### src/rtl/matrix_pkg.sv
// Shared types and default sizes for the matrix store/load blocks.
// Optional checksum output is enabled by defining MATRIX_STORE_CHECKSUM_EN.
package matrix_pkg;
    localparam int DEF_DIM    = 8;
    localparam int DEF_DATA_W = 8;
    localparam int DEF_ADDR_W = $clog2(DEF_DIM * DEF_DIM);

    typedef logic [DEF_DATA_W-1:0] elem_t;
    typedef elem_t [0:DEF_DIM-1][0:DEF_DIM-1] matrix_t;

    typedef enum logic [1:0] {
        IDLE  = 2'd0,
        WRITE = 2'd1,
        DONE  = 2'd2
    } store_state_e;
endpackage

### src/rtl/matrix_ram.sv
// DIM*DIM x DATA_W RAM: one synchronous write port, one registered read port.
// A read of the address being written in the same cycle returns the old word.
module matrix_ram #(
    parameter int DEPTH  = 64,
    parameter int DATA_W = 8,
    parameter int ADDR_W = 6
) (
    input  logic              clk,
    input  logic              rst_n,
    input  logic              i_we,
    input  logic [ADDR_W-1:0] i_waddr,
    input  logic [DATA_W-1:0] i_wdata,
    input  logic [ADDR_W-1:0] i_raddr,
    output logic [DATA_W-1:0] o_rdata
);
    logic [DATA_W-1:0] r_mem [0:DEPTH-1];
    logic [DATA_W-1:0] r_rdata;

    // Contents are deliberately left unreset so a reset mid-store keeps partial data.
    always_ff @(posedge clk) begin
        if (i_we) begin
            r_mem[i_waddr] <= i_wdata;
        end
    end

    always_ff @(posedge clk or negedge rst_n) begin
        if (!rst_n) begin
            r_rdata <= '0;
        end else begin
            r_rdata <= r_mem[i_raddr];
        end
    end

    assign o_rdata = r_rdata;
endmodule

### src/rtl/matrix_store.sv
// Snapshots a DIM x DIM matrix on start and writes it row-major into matrix_ram.
// Defining MATRIX_STORE_CHECKSUM_EN adds a running sum of the written elements.
module matrix_store
    import matrix_pkg::*;
#(
    parameter  int DIM    = DEF_DIM,
    parameter  int DATA_W = DEF_DATA_W,
    localparam int ADDR_W = $clog2(DIM * DIM)
) (
    input  logic                     clk,
    input  logic                     rst_n,
    input  logic                     start,
    input  logic [DATA_W-1:0]        matrix [0:DIM-1][0:DIM-1],
    output logic                     busy,
    output logic                     done,
    output logic                     wr_en,
    output logic [ADDR_W-1:0]        wr_addr,
    output logic [DATA_W-1:0]        wr_data,
    input  logic [ADDR_W-1:0]        rd_addr,
    output logic [DATA_W-1:0]        rd_data,
    output store_state_e             dbg_state
`ifdef MATRIX_STORE_CHECKSUM_EN
    ,
    output logic [DATA_W+ADDR_W-1:0] checksum
`endif
);
    localparam int CNT_W = (DIM > 1) ? $clog2(DIM) : 1;
    localparam logic [CNT_W-1:0] LAST_IDX = CNT_W'(DIM - 1);

    store_state_e      r_state;
    logic [CNT_W-1:0]  r_row;
    logic [CNT_W-1:0]  r_col;
    logic              r_busy;
    logic              r_done;
    logic              r_wr_en;
    logic [ADDR_W-1:0] r_wr_addr;
    logic [DATA_W-1:0] r_wr_data;
    logic [DATA_W-1:0] r_shadow [0:DIM-1][0:DIM-1];

    logic              w_last;
    logic              w_accept;
    logic [CNT_W-1:0]  w_next_row;
    logic [CNT_W-1:0]  w_next_col;
    logic [ADDR_W-1:0] w_next_addr;

    // start is a level request with no acknowledge: it is accepted only in IDLE,
    // requests seen in WRITE/DONE are dropped, and a held start re-fires every IDLE cycle.
    assign w_accept = (r_state == IDLE) && start;

    always_comb begin
        w_last     = (r_row == LAST_IDX) && (r_col == LAST_IDX);
        w_next_row = r_row;
        w_next_col = r_col + CNT_W'(1);
        if (r_col == LAST_IDX) begin
            w_next_col = '0;
            w_next_row = r_row + CNT_W'(1);
        end
        w_next_addr = ADDR_W'(int'(w_next_row) * DIM + int'(w_next_col));
    end

    always_ff @(posedge clk) begin
        if (w_accept) begin
            r_shadow <= matrix;
        end
    end

`ifdef MATRIX_STORE_CHECKSUM_EN
    logic [DATA_W+ADDR_W-1:0] r_checksum;

    always_ff @(posedge clk or negedge rst_n) begin
        if (!rst_n) begin
            r_checksum <= '0;
        end else if (w_accept) begin
            r_checksum <= '0;
        end else if (r_wr_en) begin
            r_checksum <= r_checksum + (DATA_W+ADDR_W)'(r_wr_data);
        end
    end

    assign checksum = r_checksum;
`endif

    // wr_* are loaded one cycle ahead so each element is on the port during its write cycle.
    always_ff @(posedge clk or negedge rst_n) begin
        if (!rst_n) begin
            r_state   <= IDLE;
            r_row     <= '0;
            r_col     <= '0;
            r_busy    <= 1'b0;
            r_done    <= 1'b0;
            r_wr_en   <= 1'b0;
            r_wr_addr <= '0;
            r_wr_data <= '0;
        end else begin
            case (r_state)
                IDLE: begin
                    if (start) begin
                        r_state   <= WRITE;
                        r_busy    <= 1'b1;
                        r_row     <= '0;
                        r_col     <= '0;
                        r_wr_en   <= 1'b1;
                        r_wr_addr <= '0;
                        r_wr_data <= matrix[0][0];
                    end
                end
                WRITE: begin
                    if (w_last) begin
                        r_state   <= DONE;
                        r_done    <= 1'b1;
                        r_wr_en   <= 1'b0;
                        r_wr_addr <= '0;
                        r_wr_data <= '0;
                    end else begin
                        r_row     <= w_next_row;
                        r_col     <= w_next_col;
                        r_wr_addr <= w_next_addr;
                        r_wr_data <= r_shadow[w_next_row][w_next_col];
                    end
                end
                DONE: begin
                    r_state <= IDLE;
                    r_done  <= 1'b0;
                    r_busy  <= 1'b0;
                    r_row   <= '0;
                    r_col   <= '0;
                end
                default: begin
                    r_state <= IDLE;
                end
            endcase
        end
    end

    matrix_ram #(
        .DEPTH  (DIM * DIM),
        .DATA_W (DATA_W),
        .ADDR_W (ADDR_W)
    ) u_ram (
        .clk     (clk),
        .rst_n   (rst_n),
        .i_we    (r_wr_en),
        .i_waddr (r_wr_addr),
        .i_wdata (r_wr_data),
        .i_raddr (rd_addr),
        .o_rdata (rd_data)
    );

    assign busy      = r_busy;
    assign done      = r_done;
    assign wr_en     = r_wr_en;
    assign wr_addr   = r_wr_addr;
    assign wr_data   = r_wr_data;
    assign dbg_state = r_state;
endmodule

### config.mk
export PLATFORM = ihp-sg13g2
export DESIGN_NAME = matrix_store
export DESIGN_NICKNAME = d
export VERILOG_FILES = /design/src/rtl/matrix_pkg.sv /design/src/rtl/matrix_ram.sv /design/src/rtl/matrix_store.sv
export SDC_FILE = /design/constraint.sdc
export NUM_CORES = 1
export LEC_CHECK = 0
export BUFFER_PORTS_ARGS = -buffer_cell sg13g2_buf_2
export CELL_PAD_IN_SITES_DETAIL_PLACEMENT = 1
export CELL_PAD_IN_SITES_GLOBAL_PLACEMENT = 1
export CORE_MARGIN = 18
export CORE_UTILIZATION = 54
export DETAILED_ROUTE_END_ITERATION = 8
export HOLD_SLACK_MARGIN = 0.03
export PLACE_DENSITY = 0.89
export SYNTH_ARGS = -nofsm -noshare
export SYNTH_HDL_FRONTEND = slang
export SYNTH_HIERARCHICAL = 1
export SYNTH_SLANG_ARGS = --single-unit
### constraint.sdc
create_clock -name clk -period 2.2 [get_ports clk]
set_input_delay 0 -clock clk [delete_from_list [all_inputs] [get_ports clk]]
set_output_delay 0 -clock clk [all_outputs]
set_load 0.03 [all_outputs]
After elaboration in Yosys (flattened, before gate mapping)
Memory sizes are Yosys's and may differ from the RTL's. A register that Yosys moved wholly into a read port is not among the register bits.
Index checks and enable logic that the tools add are counted.
{"block": "word_totals", "reg_bits": 537, "ramBits": 512, "in_bits": 521, "output_inout_bits": 27, "word_cells": 131, "n_memories": 1}
{"memory": "u_ram.r_mem", "words": 64, "width": 8, "read_ports": 1, "rd_ports_with_merged_regs": 1, "write_ports": 1, "line": "matrix_ram.sv:16", "text": "logic [DATA_W-1:0] r_mem [0:DEPTH-1];"}
{"block": "op_classes", "n_addsub": 3, "n_lt_le_gt_ge": 2, "eq_ne": 7, "n_mux": 30, "bitwise": 2, "reduce_logical": 14}
{"cell": "binary-select mux 64 bit (select 3 bit)", "n": 1}
{"cell": "two-way mux 64 bit", "n": 2}
{"cell": "two-way mux 8 bit", "n": 4}
{"cell": "binary-select mux 8 bit (select 3 bit)", "n": 1}
{"cell": "one-hot mux 3 bit (3 select lines)", "n": 2}
{"cell": "one-hot mux 8 bit (2 select lines)", "n": 1}
{"cell": "two-way mux 3 bit", "n": 5}
{"cell": "two-way mux 6 bit", "n": 2}
{"cell": "one-hot mux 6 bit (2 select lines)", "n": 1}
{"cell": ">= comparator 4 bit, second input constant", "n": 2}
{"cell": "inverter 3 -> 4 bit", "n": 2}
{"cell": "AND reduction 2 bit", "n": 4}
{"cell": "adder 3 x 1 -> 3 bit, second input constant", "n": 2}
{"cell": "adder 6 x 3 -> 6 bit", "n": 1}
{"cell": "== test 3 bit, second input constant", "n": 2}
{"cell": "inequality test 2 bit, second input constant", "n": 3}
{"cell": "one-hot mux 1 bit (2 select lines)", "n": 3}
{"cell": "AND reduction 3 bit", "n": 2}
{"cell": "nonzero test 2 bit", "n": 3}
{"cell": "two-way mux 1 bit", "n": 5}
{"cell": "two-way mux 2 bit", "n": 2}
{"cell": "one-hot mux 2 bit (2 select lines)", "n": 1}
{"cell": "nonzero test 3 bit", "n": 1}
{"cell": "== test 2 x 1 -> 1 bit, second input constant", "n": 1}
{"cell": "other kinds (4)", "n": 5}

Logic depth before layout (Yosys ltp)
Gate-level depths: netlist (run 1).
{"block": "logic_depth", "depth_word": 11, "depth_mapped": 13, "ltp_nobuf": 7}

Hierarchy
The synthesis (run 1) kept the hierarchy.
{"mod": "matrix_store", "instances": 1, "cells_per_inst": 2177, "area_per_inst_um2": 47748.1, "seq_area_each_um2": 26307.0}
{"mod": "matrix_ram", "instances": 1, "cells_per_inst": 1578, "area_per_inst_um2": 44940.8, "seq_area_each_um2": 25474.2}

Worst setup path after synthesis (run 1)
No wires, ideal clock.
{"block": "synth_timing", "path_kind": "register -> register", "startpoint": "register r_col[2]", "endpoint": "register r_wr_data[0], in the netlist wr_data[0]", "setup_time_ns": 0.135, "arrival_time_ns": 1.303, "required_time_ns": 2.065, "slack_ns": 0.762, "stages_incl_launch_ff": 13, "n_path_buf": 5, "synth_period_minus_slack_ns": 1.438, "path_cell_list": "dfrbpq_1 buf_8 and4_1 buf_8 nand3_1 buf_4 and2_1 buf_8 buf_16 o21ai_1 a221oi_1 nor4_1 a221oi_1"}
{"block": "synth_via", "elab_chain_cells": 11, "word_cells_on_any_way": 15, "classes_between": "add/sub (1); eq/ne (1); mux (10); bitwise (2); reduce/logical (1)"}
{"item": "from (decl)", "line": "matrix_store.sv:32", "text": "logic [CNT_W-1:0] r_col;"}
{"item": "from (signal assigned)", "line": "matrix_store.sv:116", "text": "r_col <= w_next_col;"}
{"item": "== test 3 bit", "line": "matrix_store.sv:51, matrix_store.sv:54"}
{"item": "two-way mux 3 bit", "line": "matrix_store.sv:54", "text": "if (r_col == LAST_IDX) begin"}
{"item": "inverter 3 -> 4 bit (not written as such)", "line": "matrix_store.sv:118", "text": "r_wr_data <= r_shadow[w_next_row][w_next_col];"}
{"item": "binary-select mux 64 bit (select 3 bit)", "line": "matrix_store.sv:118"}
{"item": "two-way mux 64 bit (not written as such) (2 in series)", "line": "matrix_store.sv:118"}
{"item": "binary-select mux 8 bit (select 3 bit)", "line": "matrix_store.sv:118"}
{"item": "two-way mux 8 bit (not written as such) (2 in series)", "line": "matrix_store.sv:118"}
{"item": "two-way mux 8 bit (*)", "line": "matrix_store.sv:108", "text": "if (w_last) begin"}
{"item": "one-hot mux 8 bit (2 select lines) (*)", "line": "matrix_store.sv:95", "text": "case (r_state)"}
{"item": "to (signal assigned)", "line": "matrix_store.sv:104", "text": "r_wr_data <= matrix[0][0];"}
{"item": "to (signal assigned)", "line": "matrix_store.sv:118"}
{"item": "to (decl)", "line": "matrix_store.sv:37", "text": "logic [DATA_W-1:0] r_wr_data;"}
Mark *: on every way between the ends. The rest lies on a longest branch, timed or not. The select of a mux whose other input is x is not followed.
A chain may end at the register's enable or synchronous reset.

Worst setup path in the final report (run 1)
{"block": "layout_timing", "startpoint": "register r_row[0]", "endpoint": "register r_wr_data[2], in the netlist wr_data[2]"}
{"block": "layout_via", "elab_chain_cells": 11, "word_cells_on_any_way": 13, "classes_between": "add/sub (1); eq/ne (1); mux (9); bitwise (1); reduce/logical (1)"}
{"item": "from (decl)", "line": "matrix_store.sv:31", "text": "logic [CNT_W-1:0] r_row;"}
{"item": "from (signal assigned)", "line": "matrix_store.sv:115", "text": "r_row <= w_next_row;"}
{"item": "adder 3 x 1 -> 3 bit", "line": "matrix_store.sv:56", "text": "w_next_row = r_row + CNT_W'(1);"}
{"item": "two-way mux 3 bit", "line": "matrix_store.sv:54"}
{"item": "inverter 3 -> 4 bit (not written as such)", "line": "matrix_store.sv:118"}
{"item": "binary-select mux 64 bit (select 3 bit)", "line": "matrix_store.sv:118"}
{"item": "two-way mux 64 bit (not written as such) (2 in series)", "line": "matrix_store.sv:118"}
{"item": "binary-select mux 8 bit (select 3 bit)", "line": "matrix_store.sv:118"}
{"item": "two-way mux 8 bit (not written as such) (2 in series)", "line": "matrix_store.sv:118"}
{"item": "two-way mux 8 bit (*)", "line": "matrix_store.sv:108"}
{"item": "one-hot mux 8 bit (2 select lines) (*)", "line": "matrix_store.sv:95"}
Marked as above.

==> results of run 1 <==
## registers in the layout (all words and copies together) (netlist names), 2 cells and up
signal         cells
r_row              3
u_ram/r_mem      512
u_ram/o_rdata      8
wr_addr            6
dbg_state          2
wr_data            8
r_col              3
r_shadow         512
## worst min-delay path, stage by stage
cell and delay [ns]:
sg13g2_dlygate4sd3_1 0.35, sg13g2_buf_2 0.07, sg13g2_mux2_1 0.09
## power groups by stage
stage	registers, W	clock network, W	logic [W]
after floorplan	0.0397	0	0.0128
after global placement	0.0412	0	0.0167
after detailed placement	0.0415	0	0.0174
after CTS	0.0416	0.0186	0.0187
after global routing	0.0437	0.0203	0.0233
final	0.0436	0.0200	0.0232
## cell families (layout without fill, tap and decap cells)
kind of cell / after synthesis / in the layout / share of synthesized area, %
simple gates: 683 / 683 / 6.47
xor+xnor: 6 / 6 / 0.0940
mux: 1294 / 1294 / 28.9
other cells: 2 / 1027 / 0.0157
flops: 1057 / 1057 / 55.9
buf+inv: 406 / 1864 / 5.30
compound gates: 307 / 307 / 3.37
## worst paths after layout
kind,start,to,slack [ns],depth (start not counted)
hold reg to reg,r_shadow[172],r_shadow[172],0.32,1
hold / removal,matrix[395],r_shadow[395],0.12,3
setup reg to reg,r_row[0],wr_data[2],-0.40,7
max in group asynchronous,rst_n,wr_data[0],1.28,4
min in group asynchronous,rst_n,wr_addr[1],0.28,2
setup / recovery,r_row[0],wr_data[2],-0.40,7
## layer usage
metal | share of wire (%) | routed length, µm | vias to the layer above
Metal2 | 43 | 178000 | 25808
Metal1 | - | - | 18576
Metal3 | 36 | 148000 | 6378
Metal4 | 20 | 81100 | 618
Metal5 | 1.1 | 4710 | -
## layout make-up
class,count,area share [%]
antenna,3,0.0133
tie,1024,6.06
multi-input combinational,2290,29.5
sequential,1057,42.3
clock inverter,1,0.00444
inverter,20,0.0992
clock buffer,188,6.96
timing repair buffer,1655,15.1
## stage by stage
| step | instances | TNS, ns | util, % | power (W) | area [µm²] |
|---|---|---|---|---|---|
| 2_1_floorplan | 4777 | 0 | - | 0.0525 | 100000 |
| 4_1_cts | 6222 | 0 | 71.7 | 0.0789 | 122000 |
| 3_3_place_gp | 5462 | 0 | 61.2 | 0.0579 | 104000 |
| 3_5_place_dp | 5462 | 0 | 61.2 | 0.0589 | 104000 |
| 5_1_grt | 6238 | -2.54 | 71.9 | 0.0873 | 123000 |
| 6_report | 6238 | -2.19 | 71.9 | 0.0869 | 123000 |
## layout by cell type, fill, tap and decap left out, types with 14 or more instances in the layout
cell                  instances
sg13g2_tiehi               1024
sg13g2_or2_1                 17
sg13g2_nand2_1              156
sg13g2_buf_2                631
sg13g2_dfrbpq_1            1054
sg13g2_a221oi_1              43
sg13g2_buf_16               188
sg13g2_nand3b_1              29
sg13g2_nand3_1              122
sg13g2_nor2b_1               14
sg13g2_o21ai_1              134
sg13g2_dlygate4sd3_1        572
sg13g2_a22oi_1               42
sg13g2_nand2b_1              38
sg13g2_a21oi_1               81
sg13g2_nor4_1                27
sg13g2_nor2_1               119
sg13g2_nand4_1               19
sg13g2_and2_1                29
sg13g2_mux4_1               165
sg13g2_mux2_1              1129
sg13g2_inv_1                 14
sg13g2_buf_1                435
sg13g2_nor3_1                63
## timing repair
item | in CTS | in global routing
setup buffers | 0 | 12
endpoints found under the hold margin | 527 | 1
pin swaps | 0 | 11
setup endpoints to repair | 2 | 8
resized for setup | 3 | 46
hold buffers | 571 | 1
==> insert_results.sql, run 1 <==
INSERT INTO impl_metrics (metric_group, metric, value, unit) VALUES
('outcome', 'outcome', 'complete, but fails checks', ''),
('outcome', 'failed_checks', 'max-fanout violations, negative setup slack', ''),
('synth', 'synth_top_area_share', '55.9', '%'),
('setup_path', 'critPathMaxFanout', '8', ''),
('routing', 'postRouteAntennaNets', '0', ''),
('power', 'int_power', '0.0597', 'W'),
('synth', 'synth_cells', '3755', ''),
('final_layout', 'final_layout_net_count', '6751', ''),
('sta', 'hold_slack', '0.125', 'ns'),
('setup_path', 'worst_setup_start_kind', 'flip-flop', ''),
('setup_path', 'timing.critical_path.arrival', '2.84', 'ns'),
('setup_path', 'worstSetupEndpointType', 'flip-flop', ''),
('global_route', 'grt_pass1_wl', '469', 'mm'),
('final_layout', 'area_of_the_multi_input_gates', '36100', 'µm²'),
('synth', 'total_standard_cell_area_after_synthesis', '92700', 'µm²'),
('power', 'pwr-share-seq', '50.2', '%'),
('sta', 'layout_min_cycle_time', '2.60', 'ns'),
('routing', 'wl', '411', 'mm'),
('setup_path', 'critical_path.n_buffers_inverters', '2', ''),
('floorplan', 'floorplan.initialDensity', '54.4', '%'),
('power', 'vdd.ir_drop.worst', '0.0251', 'V'),
('setup_path', 'criticalPathCategory', 'reg2reg', ''),
('sta', 'final_max_slew_viols', '0', ''),
('power', 'switching_share', '31.3', '%'),
('sta', 'clock_skew', '0.0445', 'ns'),
('setup_path', 'timing.critical_path.max_delay_family', 'buffers and inverters', ''),
('synth', 'yosysTopAreaCell', 'sg13g2_dfrbpq_1', ''),
('setup_path', 'cp_cell_sequence', 'buf_1 -> buf_1 -> mux4_1 -> o21ai_1 -> a221oi_1 -> nor4_1 -> a221oi_1', ''),
('global_route', 'grt_pass1_vias', '46143', ''),
('setup_path', 'slowest_stage', 'sg13g2_buf_1', ''),
('worst_hold_path', 'min-delay-path-class', 'in2reg', ''),
('final_layout', 'layout-drive-gt1-share', '14.1', '%'),
('sta', 'max_slew.worst_pin.slew', '0.549', 'ns'),
('sta', 'final.period_utilization', '118', '%'),
('routing', 'detail_route.drc_violations', '0', ''),
('sta', 'worst_slew_margin_rel', '78.1', '%'),
('global_route', 'grt_remaining_overflow', '0', ''),
('setup_path', 'timing.critical_path.slowest_cell_delay', '0.50', 'ns'),
('global_route', 'grt_max_degree', '17', ''),
('global_route', 'groute.layer.metal2.usage', '52.9', '%'),
('routing', 'vias', '51380', ''),
('sta', 'setup_viol_count_final', '8', ''),
('global_route', 'grt_use_metal3', '28.3', '%'),
('global_route', 'grt-busiest-layer', 'Metal2', ''),
('power', 'power_density', '709', 'nW/µm²'),
('clocking', 'htree_num_levels', '5', ''),
('synth', 'synth_warn', '4', ''),
('floorplan', 'placementRows', '109', ''),
('power', 'switchingPower', '0.0272', 'W'),
('floorplan', 'die_width', '450', 'µm'),
('floorplan', 'fp.dieH', '450', 'µm'),
('floorplan', 'die-area', '203000', 'µm²'),
('final_layout', 'syn_to_final_growth', '32.2', '%'),
('floorplan', 'coreArea', '170000', 'µm²'),
('placement', 'place_congestion', '0.628', ''),
('placement', 'dpl.hpwl', '186', 'mm'),
('global_route', 'grtUsageTotal', '21.3', '%'),
('synth', 'portion_of_the_post_synthesis_area_used_by_sequential_elements', '55.9', '%'),
('power', 'leakagePower', '3290', 'nW'),
('synth', 'netlist_top_cells_area', 'sg13g2_dfrbpq_1, sg13g2_mux2_1, sg13g2_mux4_1', ''),
('routing', 'drt-initial-drc-count', '7981', ''),
('synth', 'synth_seq_cells', '1057', ''),
('power', 'combinational_power_share', '26.7', '%'),
('clocking', 'clock_buffers_created_by_tritoncts', '182', ''),
('placement', 'detailedPlace.worstSlack', '0.00413', 'ns'),
('sta', 'fanout_violations', '1', ''),
('clocking', 'cts.root.buffer_cell', 'sg13g2_buf_16', ''),
('sta', 'final_hold_violating_endpoints', '0', ''),
('sta', 'finalWorstSetupSlack', '-0.399', 'ns'),
('clocking', 'cts_num_sinks', '1057', ''),
('clocking', 'clk_pin_slew', '0.03', 'ns');
(Power assumes the default switching activity.)
==> run 2: changes to the inputs <==
clock period = 3 ns   (was 2.2 ns; I/O delays follow)
==> run 2 against run 1 <==
- the flow finishes with violations (max-fanout violations)
- utilization fell by 0.73 points
- clock-buffer cell count did not move
- cell count fell by 1.7%
- setup slack improved by 0.69 ns
- total power fell by 31%
- non-clock buffer count fell by 101
- maximum frequency fell by 4.1%
- first-iteration DRC count fell by 35%
- die area did not move
- sequential share of layout area rose by 0.43 points
- clock skew fell by 0.019 ns
- register-to-register slack improved by 0.69 ns
- largest cell class unchanged
- largest power group unchanged
==> insert_results.sql, run 2 (synthesized netlist as in run 1, its figures left out) <==
INSERT INTO impl_metrics (metric_group, metric, value, unit) VALUES
('outcome', 'outcome', 'complete, but fails checks', ''),
('outcome', 'failed_checks', 'max-fanout violations', ''),
('routing', 'wl_per_cell', '53.1', 'µm'),
('setup_path', 'timing.critical_path.slowest_cell_delay', '0.38', 'ns'),
('sta', 'hold_slack', '0.114', 'ns'),
('setup_path', 'worst_setup_start_kind', 'flip-flop', ''),
('sta', 'finalWorstSetupSlack', '0.289', 'ns'),
('flow_run', 'drv.max_cap_violation_count', '0', ''),
('routing', 'wl', '326', 'mm'),
('power', 'switchingPower', '0.0167', 'W'),
('global_route', 'grtUsageTotal', '20.2', '%'),
('global_route', 'grt_pass1_wl', '448', 'mm'),
('setup_path', 'timing.reg2reg.worst_path_depth', '11', ''),
('final_layout', 'layout_commonest_cell', 'sg13g2_mux2_1', ''),
('setup_path', 'timing.critical_path.max_delay_family', 'simple AND/OR/NAND/NOR gates', ''),
('setup_path', 'worstSetupEndpoint', 'wr_data[1]', ''),
('clocking', 'cts_tree', 'built', ''),
('clocking', 'clock_buffers_created_by_tritoncts', '182', ''),
('routing', 'postRouteAntennaNets', '0', ''),
('floorplan', 'die-area', '203000', 'µm²'),
('power', 'combinational_power_share', '24.7', '%'),
('final_layout', 'n_fill_cell', '9190', ''),
('final_layout', 'final_layout_net_count', '6650', ''),
('placement', 'i_o_buffers', '547', ''),
('sta', 'max_slew.worst_pin.slew', '0.849', 'ns'),
('clocking', 'clk_pin_slew', '0.03', 'ns'),
('sta', 'layout_min_cycle_time', '2.71', 'ns'),
('placement', 'place_congestion', '0.630', ''),
('routing', 'drt-initial-drc-count', '5155', ''),
('setup_path', 'timing.critical_path.depth', '11', ''),
('setup_path', 'reg2reg_setup_slack', '0.29', 'ns'),
('routing', 'detail_route.drc_violations', '0', ''),
('setup_path', 'critical-path-top-cell-by-count', 'sg13g2_buf_1', ''),
('final_layout', 'area_of_the_multi_input_gates', '36000', 'µm²'),
('sta', 'fmax', '0.369', 'GHz'),
('power', 'leakagePower', '3340', 'nW'),
('setup_path', 'timing.critical_path.arrival', '2.98', 'ns'),
('clocking', 'worst_skew_pair.late_latency', '0.44', 'ns'),
('setup_path', 'worstSetupEndpointType', 'flip-flop', ''),
('worst_hold_path', 'timing.hold.worst_path_depth', '4', ''),
('setup_path', 'critical_path.startpoint', 'r_col[2]', ''),
('worst_hold_path', 'min-delay-path-class', 'in2reg', ''),
('sta', 'final.period_utilization', '90.4', '%'),
('sta', 'worst_slew_margin_rel', '66.1', '%'),
('final_layout', 'top_regs', 'r_shadow: 512 flops, u_ram/r_mem: 512 flops', ''),
('global_route', 'grt_use_metal3', '27.4', '%'),
('setup_path', 'critPathMaxFanout', '8', ''),
('final_layout', 'syn_to_final_growth', '30.9', '%'),
('power', 'pwr-share-seq', '51.7', '%'),
('sta', 'final_hold_violating_endpoints', '0', ''),
('power', 'int_power', '0.0436', 'W'),
('placement', 'dpl.hpwl', '186', 'mm'),
('routing', 'vias_per_cell', '7.38', ''),
('global_route', 'grt_remaining_overflow', '0', ''),
('sta', 'setup_viol_count_final', '0', ''),
('floorplan', 'placementRows', '109', ''),
('final_layout', 'layout-drive-gt1-share', '13.0', '%'),
('global_route', 'groute.layer.metal2.usage', '50.0', '%'),
('floorplan', 'coreArea', '170000', 'µm²'),
('floorplan', 'floorplan.initialDensity', '54.4', '%'),
('sta', 'setup-tns-final', '0', 'ns'),
('global_route', 'metal4_usage', '5.82', '%'),
('power', 'vdd.ir_drop.worst', '0.00791', 'V'),
('sta', 'final_max_slew_viols', '0', ''),
('placement', 'dpl_cell_area', '104000', 'µm²'),
('power', 'share_clk_of_total_power', '23.5', '%'),
('clocking', 'cts_num_sinks', '1057', ''),
('clocking', 'htree_num_levels', '5', ''),
('final_layout', 'final-seq-area', '51800', 'µm²'),
('power', 'power_density', '496', 'nW/µm²'),
('global_route', 'grt_max_degree', '17', ''),
('clocking', 'cts.root.buffer_cell', 'sg13g2_buf_16', ''),
('setup_path', 'crit-reg2reg-launch', 'r_col[2]', ''),
('setup_path', 'reg2reg_to', 'wr_data[1]', ''),
('final_layout', 'post-route-util', '71.2', '%'),
('sta', 'clock_skew', '0.0252', 'ns'),
('floorplan', 'floorplan.tapcells', '0', ''),
('global_route', 'grt-busiest-layer', 'Metal2', ''),
('setup_path', 'worst_ep_required_time', '3.27', 'ns'),
('setup_path', 'cp_cell_sequence', 'and4_1 -> buf_1 -> buf_1 -> buf_1 -> buf_1 -> nand3_1 -> nand3_1 -> a21oi_1 -> nor3_1 -> nor4_1 -> a221oi_1', ''),
('placement', 'detailedPlace.worstSlack', '0.568', 'ns'),
('power', 'switching_share', '27.7', '%'),
('global_route', 'grt_pass1_vias', '45552', ''),
('sta', 'setup_repair_after_global_routing_missed_its_margin', 'false', ''),
('routing', 'vias', '45249', ''),
('setup_path', 'criticalPathCategory', 'reg2reg', ''),
('clocking', 'cts_buffer_depth', '4', ''),
('floorplan', 'floorplan.io_pins', '548', ''),
('final_layout', 'layout_common_cells', 'sg13g2_mux2_1, sg13g2_dfrbpq_1, sg13g2_tiehi', ''),
('routing', 'drt_pre_antenna_iters', '5', ''),
('setup_path', 'critical_path.n_buffers_inverters', '4', ''),
('global_route', 'grt_antenna_before_repair', '4', ''),
('final_layout', 'n_antenna_cell', '0', ''),
('setup_path', 'slowest_stage', 'sg13g2_nor3_1', ''),
('sta', 'fanout_violations', '1', ''),
('floorplan', 'die_width', '450', 'µm'),
('floorplan', 'fp.dieH', '450', 'µm'),
('final_layout', 'finalInstanceArea', '121000', 'µm²');
==> run 2: how the worst min path moves through the flow <==
stage	startpoint	endpoint	slack, ns
after floorplan	rst_n	busy	0.1
after global placement	matrix[237]	r_shadow[237]	0.19
after detailed placement	matrix[292]	r_shadow[292]	0.19
after CTS	matrix[130]	r_shadow[130]	0.03
after global routing	matrix[466]	r_shadow[466]	0.03
final	rd_addr[4]	u_ram/o_rdata[1]	0.11
==> run 2: area by class of cell <==
type,instances,area share [%]
flip-flops and latches,1057,42.7
multi-input cells,2290,29.7
repair buffers,1554,14.4
clock buffers,188,7.03
tie cells,1024,6.13
inverters,20,0.0987
clock inverters,1,0.00449
==> run 2: metrics by stage <==
step / cells / power (W)
floorplan: 4777 / 0.0385
global placement: 5388 / 0.0423
detailed placement: 5389 / 0.0430
CTS: 6134 / 0.0576
global route: 6134 / 0.0614
finish: 6134 / 0.0602
==> run 2: metal layers <==
layer,up-vias,wire (µm),part of all wire [%]
Metal5,-,2490,0.76
Metal4,231,43500,13
Metal1,18402,-,-
Metal3,3809,123000,38
Metal2,22807,157000,48
==> run 2: tightest hold or removal path, cell delays in order <==
cell and delay (ns):
sg13g2_buf_2 0.14, sg13g2_inv_2 0.13, sg13g2_nand3_1 0.10, sg13g2_nand4_1 0.08
==> run 2: what timing repair did <==
item                      in CTS  in global routing
setup buffers                  0                  0
hold endpoints to repair     528                  0
hold buffers                 556                  0
gates resized for setup        0                  0
==> run 2: power groups by stage <==
stage,clock [W],sequential [W],combinational (W)
2_1_floorplan,0,0.0291,0.00941
3_3_place_gp,0,0.0303,0.0121
3_5_place_dp,0,0.0305,0.0125
4_1_cts,0.0137,0.0305,0.0134
5_1_grt,0.0145,0.0314,0.0154
6_report,0.0142,0.0312,0.0149
